`config.mk`:
```
export PLATFORM = ihp-sg13g2
export DESIGN_NAME = fx2_stream_arbiter
export DESIGN_NICKNAME = d
export VERILOG_FILES = /design/src/rtl/fx2_stream_arbiter.sv
export SDC_FILE = /design/constraint.sdc
export NUM_CORES = 1
export LEC_CHECK = 0
export BUFFER_PORTS_ARGS = -buffer_cell sg13g2_buf_2
export CAP_MARGIN = 10
export CORE_UTILIZATION = 50
export CTS_BUF_LIST = sg13g2_buf_8 sg13g2_buf_16
export DETAILED_ROUTE_END_ITERATION = 6
export GPL_ROUTABILITY_DRIVEN = 0
export PLACE_DENSITY = 0.9
export RECOVER_POWER = 100
export SLEW_MARGIN = 15
export SYNTH_ARGS = -nofsm -noshare
export SYNTH_HDL_FRONTEND = slang
export SYNTH_SLANG_ARGS = --single-unit
```
`constraint.sdc`:
```
create_clock -name fx2_ifclk -period 2.3 [get_ports fx2_ifclk]
set_clock_uncertainty 0.15 [all_clocks]
set_input_delay 0.115 -clock fx2_ifclk [delete_from_list [all_inputs] [get_ports fx2_ifclk]]
set_output_delay 0.115 -clock fx2_ifclk [all_outputs]
set_load 0.01 [all_outputs]
```
`src/rtl/fx2_stream_arbiter.sv`:
```
// ---------------------------------------------------------------------------
// fx2_stream_arbiter
//
// Shares the FX2 Slave FIFO write bus (16-bit, IFCLK synchronous) between two
// stream-in sources. Source 0 writes to EP6, source 1 writes to EP8.
// Arbitration is per packet and round-robin. Every grant begins with an
// address-setup gap, so FIFOADR is stable before the first SLWR of the burst.
// Each endpoint's not-full flag is honoured.
//
// Optional feature (compile-time macro FX2_ARB_PKTEND_EN):
//   When defined, a word with s*_last set commits a short packet. The
//   arbiter first leaves one cycle with SLWR high, then pulses PKTEND low
//   for one cycle. When undefined, s*_last is ignored and fx2_pkt_end is
//   held at 1.
//
// Ports
//   fx2_ifclk     in   interface clock, all logic on the rising edge
//   reset_n       in   asynchronous active-low reset
//   s0_data/valid/last, s0_ready     source 0 stream (EP6)
//   s1_data/valid/last, s1_ready     source 1 stream (EP8)
//   fx2_flagc     in   EP6 not-full (1 = space available)
//   fx2_flagd     in   EP8 not-full (1 = space available)
//   fx2_fdata     out  FIFO data bus, 0 whenever no write is in progress
//   fx2_faddr     out  FIFO address, registered at grant time
//   fx2_slwr      out  write strobe, active low
//   fx2_slrd      out  read strobe, held at 1
//   fx2_sloe      out  output enable, held at 1
//   fx2_pkt_end   out  packet-end strobe, active low
//   grant         out  one-hot active source, 2'b00 when no source is granted
// ---------------------------------------------------------------------------
module fx2_stream_arbiter #(
    parameter int         PKT_WORDS  = 256,
    parameter logic [1:0] EP_ADDR0   = 2'b10,
    parameter logic [1:0] EP_ADDR1   = 2'b11,
    parameter int         ADDR_SETUP = 2
) (
    input  logic        fx2_ifclk,
    input  logic        reset_n,
    input  logic [15:0] s0_data,
    input  logic        s0_valid,
    input  logic        s0_last,
    output logic        s0_ready,
    input  logic [15:0] s1_data,
    input  logic        s1_valid,
    input  logic        s1_last,
    output logic        s1_ready,
    input  logic        fx2_flagc,
    input  logic        fx2_flagd,
    output logic [15:0] fx2_fdata,
    output logic [1:0]  fx2_faddr,
    output logic        fx2_slwr,
    output logic        fx2_slrd,
    output logic        fx2_sloe,
    output logic        fx2_pkt_end,
    output logic [1:0]  grant
);

    localparam int CNT_W = $clog2(PKT_WORDS + 1);
    localparam int SET_W = $clog2(ADDR_SETUP + 1);

    localparam logic [CNT_W-1:0] PKT_LAST   = CNT_W'(PKT_WORDS - 1);
    localparam logic [SET_W-1:0] SETUP_LAST = SET_W'(ADDR_SETUP - 1);

    localparam logic [1:0] ST_IDLE   = 2'd0;
    localparam logic [1:0] ST_SETUP  = 2'd1;
    localparam logic [1:0] ST_WRITE  = 2'd2;
`ifdef FX2_ARB_PKTEND_EN
    localparam logic [1:0] ST_PKTEND = 2'd3;
`endif

    logic [1:0]       state_q, state_d;
    logic [1:0]       grant_q, grant_d;
    logic [1:0]       faddr_q, faddr_d;
    logic [CNT_W-1:0] count_q, count_d;
    logic [SET_W-1:0] setup_q, setup_d;
    // Priority pointer: the source that wins when both are valid in IDLE.
    logic             ptr_q, ptr_d;
`ifdef FX2_ARB_PKTEND_EN
    // Low in the SLWR-high gap cycle, high in the PKTEND-low cycle.
    logic             pend_q, pend_d;
`endif

    logic        sel_s1;
    logic        sel_valid;
    logic        sel_flag;
    logic [15:0] sel_data;
    logic        write_en;
    logic        pick_s1;
`ifdef FX2_ARB_PKTEND_EN
    logic        sel_last;
`else
    logic        unused_last;
    assign unused_last = s0_last ^ s1_last;
`endif

    // Multiplex the granted source. A word moves only in WRITE, and only
    // when the source has data and the endpoint has room. A stall leaves
    // the grant untouched.
    always_comb begin
        sel_s1    = grant_q[1];
        sel_valid = sel_s1 ? s1_valid  : s0_valid;
        sel_flag  = sel_s1 ? fx2_flagd : fx2_flagc;
        sel_data  = sel_s1 ? s1_data   : s0_data;
`ifdef FX2_ARB_PKTEND_EN
        sel_last  = sel_s1 ? s1_last   : s0_last;
`endif
        write_en  = (state_q == ST_WRITE) && sel_valid && sel_flag;
        pick_s1   = (s0_valid && s1_valid) ? ptr_q : s1_valid;
    end

    // Next-state logic. Every grant passes through IDLE and SETUP before
    // writing. The end of a packet clears the word count, toggles the
    // pointer and drops the grant.
    always_comb begin
        state_d = state_q;
        grant_d = grant_q;
        faddr_d = faddr_q;
        count_d = count_q;
        setup_d = setup_q;
        ptr_d   = ptr_q;
`ifdef FX2_ARB_PKTEND_EN
        pend_d  = pend_q;
`endif
        case (state_q)
            ST_IDLE: begin
                if (s0_valid || s1_valid) begin
                    grant_d = pick_s1 ? 2'b10 : 2'b01;
                    faddr_d = pick_s1 ? EP_ADDR1 : EP_ADDR0;
                    setup_d = '0;
                    state_d = ST_SETUP;
                end
            end
            ST_SETUP: begin
                if (setup_q == SETUP_LAST) begin
                    state_d = ST_WRITE;
                end else begin
                    setup_d = setup_q + SET_W'(1);
                end
            end
            ST_WRITE: begin
                if (write_en) begin
                    if (count_q == PKT_LAST) begin
                        count_d = '0;
                        ptr_d   = ~ptr_q;
                        grant_d = 2'b00;
                        state_d = ST_IDLE;
`ifdef FX2_ARB_PKTEND_EN
                    end else if (sel_last) begin
                        // Short packet. A last flag on the final full-size
                        // word is handled above, because the FX2 commits
                        // that packet on its own.
                        count_d = count_q + CNT_W'(1);
                        pend_d  = 1'b0;
                        state_d = ST_PKTEND;
`endif
                    end else begin
                        count_d = count_q + CNT_W'(1);
                    end
                end
            end
`ifdef FX2_ARB_PKTEND_EN
            ST_PKTEND: begin
                if (!pend_q) begin
                    pend_d = 1'b1;
                end else begin
                    pend_d  = 1'b0;
                    count_d = '0;
                    ptr_d   = ~ptr_q;
                    grant_d = 2'b00;
                    state_d = ST_IDLE;
                end
            end
`endif
            default: begin
                state_d = ST_IDLE;
                grant_d = 2'b00;
            end
        endcase
    end

    // State registers. Reset returns everything to idle at once. A
    // partially written packet stays uncommitted inside the FX2.
    always_ff @(posedge fx2_ifclk or negedge reset_n) begin
        if (!reset_n) begin
            state_q <= ST_IDLE;
            grant_q <= 2'b00;
            faddr_q <= EP_ADDR0;
            count_q <= '0;
            setup_q <= '0;
            ptr_q   <= 1'b0;
`ifdef FX2_ARB_PKTEND_EN
            pend_q  <= 1'b0;
`endif
        end else begin
            state_q <= state_d;
            grant_q <= grant_d;
            faddr_q <= faddr_d;
            count_q <= count_d;
            setup_q <= setup_d;
            ptr_q   <= ptr_d;
`ifdef FX2_ARB_PKTEND_EN
            pend_q  <= pend_d;
`endif
        end
    end

    // Bus outputs. The data bus is forced to zero whenever SLWR is high.
    always_comb begin
        fx2_slwr  = ~write_en;
        fx2_fdata = write_en ? sel_data : 16'h0000;
        s0_ready  = write_en & grant_q[0];
        s1_ready  = write_en & grant_q[1];
        fx2_faddr = faddr_q;
        grant     = grant_q;
        fx2_slrd  = 1'b1;
        fx2_sloe  = 1'b1;
`ifdef FX2_ARB_PKTEND_EN
        fx2_pkt_end = ~((state_q == ST_PKTEND) && pend_q);
`else
        fx2_pkt_end = 1'b1;
`endif
    end

endmodule

```
# After elaboration in Yosys (flattened, before gate mapping)
# Cells that the tools add are included.
[word_totals]
ff_bits = 18
latchBits = 0
mem_bits_rw = 0
mem_bits_ro = 0
inputBits = 40
out_inout_bits = 26
elab_cells = 52
n_memories = 0
[op_classes]
add_sub_neg = 2
n_mul = 0
div = 0
n_lt_le_gt_ge = 0
eq_ne = 9
shift = 0
mux = 18
bitwise = 5
n_reduce_logical = 12
[op_table]
columns = ["op", "n"]
rows = [
  ["$mux W16", 2],
  ["$mux W2", 8],
  ["$pmux W2 S3", 2],
  ["$add A9 B1 Y9 const B", 1],
  ["$eq A9 B8 Y1 const B", 1],
  ["$mux W9", 1],
  ["$ne A2 B2 Y1 const B", 4],
  ["$reduce_and A4 Y1", 2],
  ["$reduce_and A3 Y1", 2],
  ["$eq A2 B1 Y1 const B", 2],
  ["$mux W1", 4],
  ["$pmux W2 S2", 1],
  ["$reduce_and A2 Y1", 2],
  ["$logic_and A1 B1 Y1", 3],
  ["$not A1 Y1", 3],
  ["$add A2 B1 Y2 const B", 1],
  ["$and A1 B1 Y1", 2],
  ["$eq A2 B2 Y1 const B", 1],
  ["$logic_not A2 Y1", 1],
  ["$ne A2 B1 Y1 const B", 1],
  ["$reduce_bool A2 Y1", 1],
  ["$logic_or A1 B1 Y1", 1],
]

# Logic depth before layout (Yosys ltp)
# Gate-level depths: netlist (run 1).
[depth]
depth_word = 5
mapped_depth = 7

# Worst setup path after synthesis (run 1)
# Ideal clock, no wire load.
[synth_timing]
path_type = "flip-flop to output port"
from = "register grant_q[1], in the netlist grant[1]"
to = "output port fx2_fdata[10]"
t_arrival_ns = 0.914
t_required_ns = 2.035
setup_slack_ns = 1.121
path_stages_with_launch = 8
n_path_buf = 3
path_cell_list = "dfrbpq_1 > buf_8 > nand3b_1 > a21oi_2 > inv_4 > buf_4 > buf_8 > nor2_1"
[synth_between]
elab_chain_cells = 4
[synth_lines]
columns = ["item", "line_no", "text"]
rows = [
  ["start, declared", "72", "logic [1:0] grant_q, grant_d;"],
  ["start signal, assigned", "196", "grant_q <= grant_d;"],
  ["$mux W1", "101", "sel_valid = sel_s1 ? s1_valid : s0_valid;"],
  ["$logic_and A1 B1 Y1 (2 in series)", "107", "write_en = (state_q == ST_WRITE) && sel_valid && sel_flag;"],
  ["$mux W16 *", "210", "fx2_fdata = write_en ? sel_data : 16'h0000;"],
  ["end, declared", "49", "output logic [15:0] fx2_fdata,"],
]
# Every way passes the cells marked *; elsewhere a longest branch is shown, timed or not.

# Final worst setup path (run 1)
[layout_timing]
from = "register grant_q[1], in the netlist grant[1]"
to = "register ptr_q"
[layout_between]
elab_chain_cells = 4
[layout_lines]
columns = ["item", "line_no", "text"]
rows = [
  ["$mux W1", "101", ""],
  ["$logic_and A1 B1 Y1", "107", ""],
  ["$logic_and A1 B1 Y1 *", "107", ""],
  ["$reduce_and A3 Y1 (no source line) *", "--", ""],
  ["end signal, assigned", "200", "ptr_q <= ptr_d;"],
  ["end, declared", "77", "logic ptr_q, ptr_d;"],
]
# Marked as above.
# A chain may end at the register's enable or synchronous reset.

==> results of run 1 <==
## layer usage
metal	up-vias	track usage [%]	part of all wire, %
Metal1	602	-	-
Metal2	473	16.0	43
Metal3	22	12.9	55
Metal4	0	0	1.7
Metal5	-	0	0
## state kept, by name (all words and copies together) (netlist names)
signal	count
fx2_faddr	1
count_q	9
ptr_q	1
grant	2
state_q	2
setup_q	2
## layout by cell type (no fill, tap or decap), drive strengths merged
cell type | synthesis | layout
a21o | 3 | 3
a21oi | 21 | 21
a221oi | 1 | 1
and2 | 4 | 4
buf | 12 | 75
dfrbpq | 17 | 17
inv | 7 | 10
nand2 | 4 | 4
nand2b | 3 | 3
nand3 | 3 | 3
nand3b | 2 | 2
nand4 | 3 | 3
nor2 | 21 | 21
nor2b | 17 | 17
nor3 | 4 | 4
nor4 | 3 | 3
o21ai | 4 | 4
or2 | 1 | 1
tiehi | 1 | 4
xnor2 | 6 | 6
xor2 | 3 | 3
## worst paths after layout
check,start,end,slack [ps],cells after the start
max,grant[1],ptr_q,690,7
min,reset_n,count_q[8],40,1
max reg2reg,grant[1],ptr_q,690,7
min reg2reg,setup_q[1],setup_q[1],140,1
max in group asynchronous,reset_n,setup_q[1],1680,2
min in group fx2_ifclk,s1_valid,fx2_faddr[0],80,3
## critical path, delay by kind of cell (launching register included)
kind / cells / cell delay (ps)
AND/OR/NAND/NOR: 2 / 370
buffers and inverters: 3 / 350
AO/OA/AOI/OAI: 1 / 280
flip-flops: 1 / 180
XOR/XNOR: 1 / 150
## cell families (layout without fill, tap and decap cells)
group           after synthesis  in the layout  synth area share (%)
other cells                   1              4                 0.361
compound gates               29             29                  14.2
flops                        17             17                  41.4
buf+inv                      19             85                  8.57
xor+xnor                      9              9                  6.49
simple gates                 65             65                  29.0
## per-stage QoR
step / instances / util, %
after floorplan: 143 / -
after global placement: 201 / 66.3
after detailed placement: 201 / 66.3
after CTS: 209 / 69.8
after global routing: 209 / 68.0
final: 209 / 68.0
## report_power, final
part           switching [mW]  internal (mW)  total (mW)
clock                  0.0846          0.164       0.248
combinational           0.175          0.138       0.313
sequential             0.0610          0.549       0.611
## final cells by class
type / count / area, um^2
clock inverters: 3 / 16.3
clock buffers: 5 / 118
inverters: 7 / 43.5
multi-input cells: 103 / 973
flip-flops and latches: 17 / 833
repair buffers: 70 / 573
fillers: 206 / 1220
tie cells: 4 / 29.0
==> out/results.ini, run 1 <==
[synth]
yosysMostFrequentCell=nor2_1
netlist_top_cells_count=nor2_1, a21oi_1, dfrbpq_1, nor2b_1, buf_1
synth_top_flop_cell=dfrbpq_1
avgSynthCellArea_um2=14.4
synth_area_leader_cell=dfrbpq_1
syn-instance-count=140
ys_warn_count=1
synthTopCellsByArea=dfrbpq_1, a21oi_1, nor2b_1, nor2_1, xnor2_1
synth_top_area_share_pct=41.4
ys_seq_elements=17
synthDistinctLibCells=27
syn_area_mm2=0.00201
ys_seq_area_share_pct=41.4

[global_routing]
antenna_found_initial=0
grt_max_degree=9
overflow=0
grt_usage_pct=7.16
grt_pass1_vias=1115
grt_pass1_wl_mm=7.22

[setup_path]
worstSetupEndpointType=flip-flop
cp_common_cell=buf_1
cp_data_arrival_time_ps=1470
crit_chain=buf_1 -> nand3b_1 -> a21oi_1 -> inv_4 -> buf_1 -> nor4_1 -> xor2_1
crit_type=flip-flop to flip-flop
cp_max_fo=8
crit_slowest_cell=a21oi_1
cp-start-kind=flip-flop
required_ps=2160
cp_slowest_stage_delay_ps=280

[timing]
finalHoldViolations=0
tns_ps=0
final-max-slew-violation-count=0
setup_slack_ps=687
max_slew_margin_pct=87.1
fin_crit_ps=1610
max_freq_ghz=0.620
hold_ws_ps=44.0
rsz0062_at_grt=false
finalCritPeriodShare_pct=70.1
setup_violations=0
drv_fanout=0
worst_pin_slew_ps=323

[floorplan]
tapCellCount=0
die_h_um=98.4
die_x_um=98.4
start_util_pct=52.9
ios=66
num_rows=16
dieArea_mm2=0.00969
core_area_mm2=0.00380

[job]
drv_cap=0

[clock_network]
clk_latency_ps=140
ctsResizeCount=0
cts_hold_buf=0
cts_tree=done
htreeDepth=2
cts.sinks=17
clkSlewWorstSetupHoldPaths_ps=20
cts_buffers=5
cts-root-buf=buf_8
postCtsSetupBuffers=0
clockBufferDepth=2

[detailed_routing]
wl_metal4_um=79
wl_metal3_mm=2.59
avgRoutedWirePerCell_um=22.4
drt_iter0_drc=65
ant_nets=0
dr.pass1.iters=4
wl_metal2_mm=2.01
drc=0
vias=1097
finalWirelength_mm=4.68
via_per_inst=5.25

[pwr]
ir_worst_vdd_v=0.00171
p_per_area_mw_per_mm2=453
power_mw=1.17
p_leak_nw=89.1

[placement]
io_buffer_count=59
placed_cell_area_mm2=0.00252
hpwl_mm=3.93
dp_slack_ps=820

[layout]
syn2layout_area_growth_pct=28.5
layout.nets=248
n_antenna_cell=0
final_area_mm2=0.00259
drive_above_1_share_pct=20.1

[status]
status=finished clean

[worst_hold_path]
hold_path.class=input port to async pin

No activity file was read; power rests on OpenSTA's default activity.
==> run 2: changes to the inputs <==
--- a/config.mk
+++ b/config.mk
@@ -7,11 +7,11 @@
 export LEC_CHECK = 0
 export BUFFER_PORTS_ARGS = -buffer_cell sg13g2_buf_2
 export CAP_MARGIN = 10
-export CORE_UTILIZATION = 50
+export CORE_UTILIZATION = 47
 export CTS_BUF_LIST = sg13g2_buf_8 sg13g2_buf_16
 export DETAILED_ROUTE_END_ITERATION = 6
 export GPL_ROUTABILITY_DRIVEN = 0
-export PLACE_DENSITY = 0.9
+export PLACE_DENSITY = 0.86
 export RECOVER_POWER = 100
 export SLEW_MARGIN = 15
 export SYNTH_ARGS = -nofsm -noshare
==> constraint.sdc (replaced) <==
create_clock -name fx2_ifclk -period 1.5 [get_ports fx2_ifclk]
set_clock_uncertainty 0.15 [all_clocks]
set_input_delay 0.075 -clock fx2_ifclk [delete_from_list [all_inputs] [get_ports fx2_ifclk]]
set_output_delay 0.075 -clock fx2_ifclk [all_outputs]
set_load 0.01 [all_outputs]
==> out/results.ini, run 2 (same netlist as run 1, synthesis figures left out) <==
[status]
status=finished clean

[detailed_routing]
finalWirelength_mm=4.88  ; +4.2%
wl_metal2_mm=2.68  ; +34%
avgRoutedWirePerCell_um=22.8  ; +1.8%
drc=0  ; unchanged
vias=1116  ; +1.7%
wl_metal4_um=202  ; +160%
via_per_inst=5.21  ; -0.64%
drt_iter0_drc=82  ; +26%
ant_nets=0  ; unchanged
wl_metal3_mm=1.99  ; -23%
dr.pass1.iters=4  ; unchanged

[layout]
drive_above_1_share_pct=29.9  ; +9.8 points
regMostFlops=count_q
fillers=207  ; +0.49%
n_antenna_cell=0  ; unchanged
syn2layout_area_growth_pct=33.8
mostFrequentLayoutCell=buf_2
final_area_mm2=0.00269  ; +4.1%
layout.nets=253  ; +2.0%
largest_register_ffs=9  ; unchanged
layout_common_cells=buf_2, nor2_1, a21oi_1, buf_1

[placement]
dp_slack_ps=162  ; -658 ps
placed_cell_area_mm2=0.00253  ; +0.58%
hpwl_mm=4.18  ; +6.1%
io_buffer_count=59  ; unchanged

[floorplan]
dieArea_mm2=0.0101  ; +4.1%
tapCellCount=0  ; unchanged
die_h_um=100  ; +2.0%
die_x_um=100  ; +2.0%
num_rows=16  ; unchanged
start_util_pct=51.3  ; -1.6 points
ios=66  ; unchanged
core_area_mm2=0.00392  ; +3.1%

[timing]
final-max-slew-violation-count=0  ; unchanged
finalHoldViolations=0  ; unchanged
drv_fanout=0  ; unchanged
setup_violations=0  ; unchanged
fin_crit_ps=1400
setup_slack_ps=101  ; -586 ps
max_freq_ghz=0.715
max_slew_margin_pct=91.3  ; +4.2 points
tns_ps=0  ; unchanged
finalCritPeriodShare_pct=93.3
hold_ws_ps=37.2  ; -6.82 ps
worst_pin_slew_ps=217  ; -106 ps

[clock_network]
clockBufferDepth=2  ; unchanged
cts_buffers=5  ; unchanged
cts.sinks=17  ; unchanged
cts_tree=done
clk_latency_ps=140  ; about the same
htreeDepth=2  ; unchanged
clkSlewWorstSetupHoldPaths_ps=20  ; about the same
cts-root-buf=buf_8

[setup_path]
r2r-start=grant[1]
crit_type=flip-flop to output pin
worstReg2RegEnd=count_q[3]
cp_max_fo=8  ; unchanged
r2r_slack_ps=320  ; -370 ps
cp_data_arrival_time_ps=1170  ; -300 ps
crit_path_end=fx2_fdata[9]
reg2regPathDepth=5  ; -2
cp-start-kind=flip-flop
required_ps=1270  ; -890 ps
worstSetupEndpointType=output pin
startpoint=grant[1]

[global_routing]
overflow=0  ; unchanged
grt_max_degree=9  ; unchanged
grt_pass1_vias=1117  ; +0.18%
grt_usage_pct=6.94  ; -0.23 points
grt_pass1_wl_mm=7.26  ; +0.50%
antenna_found_initial=0  ; unchanged

[pwr]
seqPwrFrac_pct=51.6  ; -0.5 points
p_sw_mw=0.505  ; +57%
ir_worst_vdd_v=0.00404  ; +140%
internal_power_mw=1.32  ; +55%
p_per_area_mw_per_mm2=677  ; +49%
p_comb_share_pct=27.8  ; +1.1 points
clock_power_share_pct=20.6  ; -0.6 points
p_leak_nw=91.9  ; +3.2%
power_mw=1.82  ; +56%
sw_frac_of_total_pct=27.7  ; +0.30 points

[worst_hold_path]
hold_path.class=input port to flip-flop

[job]
drv_cap=0  ; unchanged

==> run 2: cell count changes in the layout (fill, tap and decap cells not counted) <==
cell / change
buf_2: +19
buf_1: -15
nor4_1: -2
nor4_2: +2
a21oi_1: -1
a21oi_2: +1
dlygate4sd3_1: +1
==> run 2: per-layer routing <==
metal | global-route usage [%] | share of wire, % | up-vias
Metal5 | 0 | 0.041 | -
Metal4 | 0.148 | 4.1 | 2
Metal3 | 9.68 | 41 | 30
Metal2 | 19.1 | 55 | 470
Metal1 | - | - | 614
==> run 2: layout make-up <==
| class | instances | area [um^2] | share of cell area, % |
|---|---|---|---|
| multi-input cells | 103 | 1000 | 37.1 |
| flip-flops and latches | 17 | 833 | 30.9 |
| repair buffers | 75 | 653 | 24.3 |
| clock buffers | 5 | 118 | 4.38 |
| inverters | 7 | 43.5 | 1.62 |
| tie cells | 4 | 29.0 | 1.08 |
| clock inverters | 3 | 16.3 | 0.606 |
==> run 2: repair_timing <==
action,4_1_cts,5_1_grt
hold buffers,1,0
setup buffers,0,2
gates resized for setup,0,0
setup endpoints to repair,0,6
endpoints found under the hold margin,3,0
==> run 2: worst min path at each step <==
| stage | start | end | cells past startpoint |
|---|---|---|---|
| final | s0_valid | setup_q[0] | 4 |
| after global placement | count_q[3] | count_q[3] | 1 |
| after floorplan | reset_n | count_q[0] | 0 |
| after global routing | s0_valid | setup_q[0] | 4 |
| after CTS | s0_valid | setup_q[0] | 4 |
| after detailed placement | count_q[7] | count_q[7] | 1 |
==> run 2: power by group through the flow <==
stage | registers (mW) | logic [mW] | clock network [mW]
6_report | 0.941 | 0.507 | 0.376
5_1_grt | 0.961 | 0.573 | 0.400
3_3_place_gp | 0.938 | 0.478 | 0
2_1_floorplan | 0.925 | 0.365 | 0
4_1_cts | 0.944 | 0.516 | 0.381
3_5_place_dp | 0.947 | 0.512 | 0
==> run 2: critical path, cell delays in order, from the launching register on <==
cell,delay (ps)
dfrbpq_1,230
nand3_1,150
a21oi_2,150
inv_4,70
buf_1,110
buf_1,140
nor2_1,90
buf_2,100
==> run 2: per-stage QoR <==
stage	std cells	utilization [%]
after global placement	203	64.7
final	214	68.7
after global routing	214	68.7
after detailed placement	203	64.7
after CTS	212	68.5
after floorplan	143	-
==> run 3: changes to the inputs <==
==> constraint.sdc (replaced) <==
create_clock -name fx2_ifclk -period 1.5 [get_ports fx2_ifclk]
set_clock_uncertainty 0.15 [all_clocks]
set_input_delay 0.3 -clock fx2_ifclk [delete_from_list [all_inputs] [get_ports fx2_ifclk]]
set_output_delay 0.3 -clock fx2_ifclk [all_outputs]
set_load 0.01 [all_outputs]
==> out/results.ini, run 3 (same netlist as run 1, synthesis figures left out) <==
[status]
status=finished clean

[pwr]
p_per_area_mw_per_mm2=684  ; +0.94%
p_sw_mw=0.528  ; +4.5%
seqPwrFrac_pct=50.9  ; -0.7 points
ir_worst_vdd_v=0.00699  ; +73%
sw_frac_of_total_pct=28.5  ; +0.80 points
clock_power_share_pct=20.4  ; -0.2 points
internal_power_mw=1.33  ; +0.50%
p_comb_share_pct=28.7  ; +0.9 points
p_leak_nw=91.5  ; -0.48%

[clock_network]
cts_hold_buf=0  ; -1
clk_latency_ps=140  ; about the same
clkSlewWorstSetupHoldPaths_ps=30  ; about the same
clockBufferDepth=2  ; unchanged
cts-root-buf=buf_8
cts_buffers=5  ; unchanged
htreeDepth=2  ; unchanged
cts.sinks=17  ; unchanged
cts_tree=done

[setup_path]
worstReg2RegEnd=count_q[7]
cp_max_fo=7  ; -1
r2r-start=state_q[0]
crit_type=input port to output pin
required_ps=1050  ; -220 ps
cp_data_arrival_time_ps=1000  ; -170 ps
cp-start-kind=input port
worstSetupEndpointType=output pin
crit_path_end=fx2_fdata[8]
r2r_slack_ps=240  ; -80 ps
reg2regPathDepth=6  ; +1
startpoint=s1_valid

[detailed_routing]
wl_metal3_mm=2.09  ; +4.6%
ant_nets=0  ; unchanged
vias=1160  ; +3.9%
wl_metal2_mm=2.84  ; +5.7%
avgRoutedWirePerCell_um=23.7  ; +3.8%
wl_metal4_um=171  ; -15%
finalWirelength_mm=5.09  ; +4.3%
dr.pass1.iters=4  ; unchanged
drc=0  ; unchanged
via_per_inst=5.40  ; +3.5%
drt_iter0_drc=64  ; -22%

[timing]
hold_ws_ps=128  ; +90.6 ps
max_freq_ghz=0.690  ; -3.5%
fin_crit_ps=1450  ; +50.4 ps
rsz0062_at_grt=true
setup_violations=0  ; unchanged
worst_pin_slew_ps=221  ; +3.82 ps
setup_slack_ps=50.6  ; -50.4 ps
finalCritPeriodShare_pct=96.6  ; +3.4 points
final-max-slew-violation-count=0  ; unchanged
drv_fanout=0  ; unchanged
max_slew_margin_pct=91.2  ; -0.15 points
finalHoldViolations=0  ; unchanged

[floorplan]
start_util_pct=51.3  ; unchanged
die_x_um=100  ; unchanged
num_rows=16  ; unchanged
ios=66  ; unchanged
dieArea_mm2=0.0101  ; unchanged
tapCellCount=0  ; unchanged
die_h_um=100  ; unchanged
core_area_mm2=0.00392  ; unchanged

[global_routing]
grt_pass1_wl_mm=7.54  ; +3.9%
grt_usage_pct=7.03  ; +0.097 points
grt_pass1_vias=1192  ; +6.7%
overflow=0  ; unchanged
antenna_found_initial=0  ; unchanged
grt_max_degree=9  ; unchanged

[placement]
dp_slack_ps=57.9  ; -104 ps
placed_cell_area_mm2=0.00255  ; +0.64%
hpwl_mm=4.24  ; +1.5%
io_buffer_count=59  ; unchanged
placedCellCount=205  ; +0.99%

[layout]
final_area_mm2=0.00271  ; +0.67%
final_cells=215  ; +0.47%
layout_common_cells=buf_2, a21oi_1, nor2_1
largest_register_ffs=9  ; unchanged
layout.nets=254  ; +0.40%
n_antenna_cell=0  ; unchanged
regMostFlops=count_q
drive_above_1_share_pct=32.6  ; +2.7 points
mostFrequentLayoutCell=buf_2
syn2layout_area_growth_pct=34.7

[job]
drv_cap=0  ; unchanged

[worst_hold_path]
hold_path.class=flip-flop to flip-flop

-- run 3: what timing repair did --
action | CTS | global route
setup endpoints to repair | 0 | 14
setup buffers | 0 | 2
resized for setup | 0 | 5
-- run 3: final cells by class --
| type | count | area (um^2) |
|---|---|---|
| Fill cell | 205 | 1210 |
| Clock buffer | 5 | 118 |
| Timing Repair Buffer | 76 | 664 |
| Multi-Input combinational cell | 103 | 1010 |
| Sequential cell | 17 | 833 |
| Clock inverter | 3 | 16.3 |
| Tie cell | 4 | 29.0 |
| Inverter | 7 | 43.5 |
-- run 3: power by group through the flow --
stage	Clock, mW	Sequential, mW	Combinational, mW
global placement	0	0.933	0.486
CTS	0.386	0.946	0.522
global route	0.403	0.962	0.587
detailed placement	0	0.948	0.519
floorplan	0	0.925	0.365
finish	0.379	0.943	0.532
-- run 3: per-stage QoR --
step                      utilization (%)  setup TNS (ps)  power (mW)
after global placement               65.1               0        1.42
after CTS                            68.5               0        1.85
final                                69.2               0        1.85
after global routing                 69.2           -34.9        1.95
after floorplan                         -               0        1.29
after detailed placement             65.1               0        1.47
-- run 3: worst min path at each step --
stage,endpoint,start,slack [ps],cells after the start
2_1_floorplan,count_q[7],count_q[7],110,1
3_3_place_gp,count_q[7],count_q[7],120,1
3_5_place_dp,count_q[7],count_q[7],120,1
4_1_cts,count_q[7],count_q[7],130,1
5_1_grt,count_q[7],count_q[7],140,1
6_report,count_q[7],count_q[7],130,1
-- run 3: worst max-delay path: stages --
cell and delay (ps):
buf_2 80, nand3_1 140, a21oi_2 140, inv_4 60, buf_1 100, nor2_1 70, buf_2 100
-- run 3: layer usage --
layer,share of wire [%],global-route usage (%)
Metal2,56,18.4
Metal3,41,10.6
Metal4,3.4,0.148
Metal5,0,0
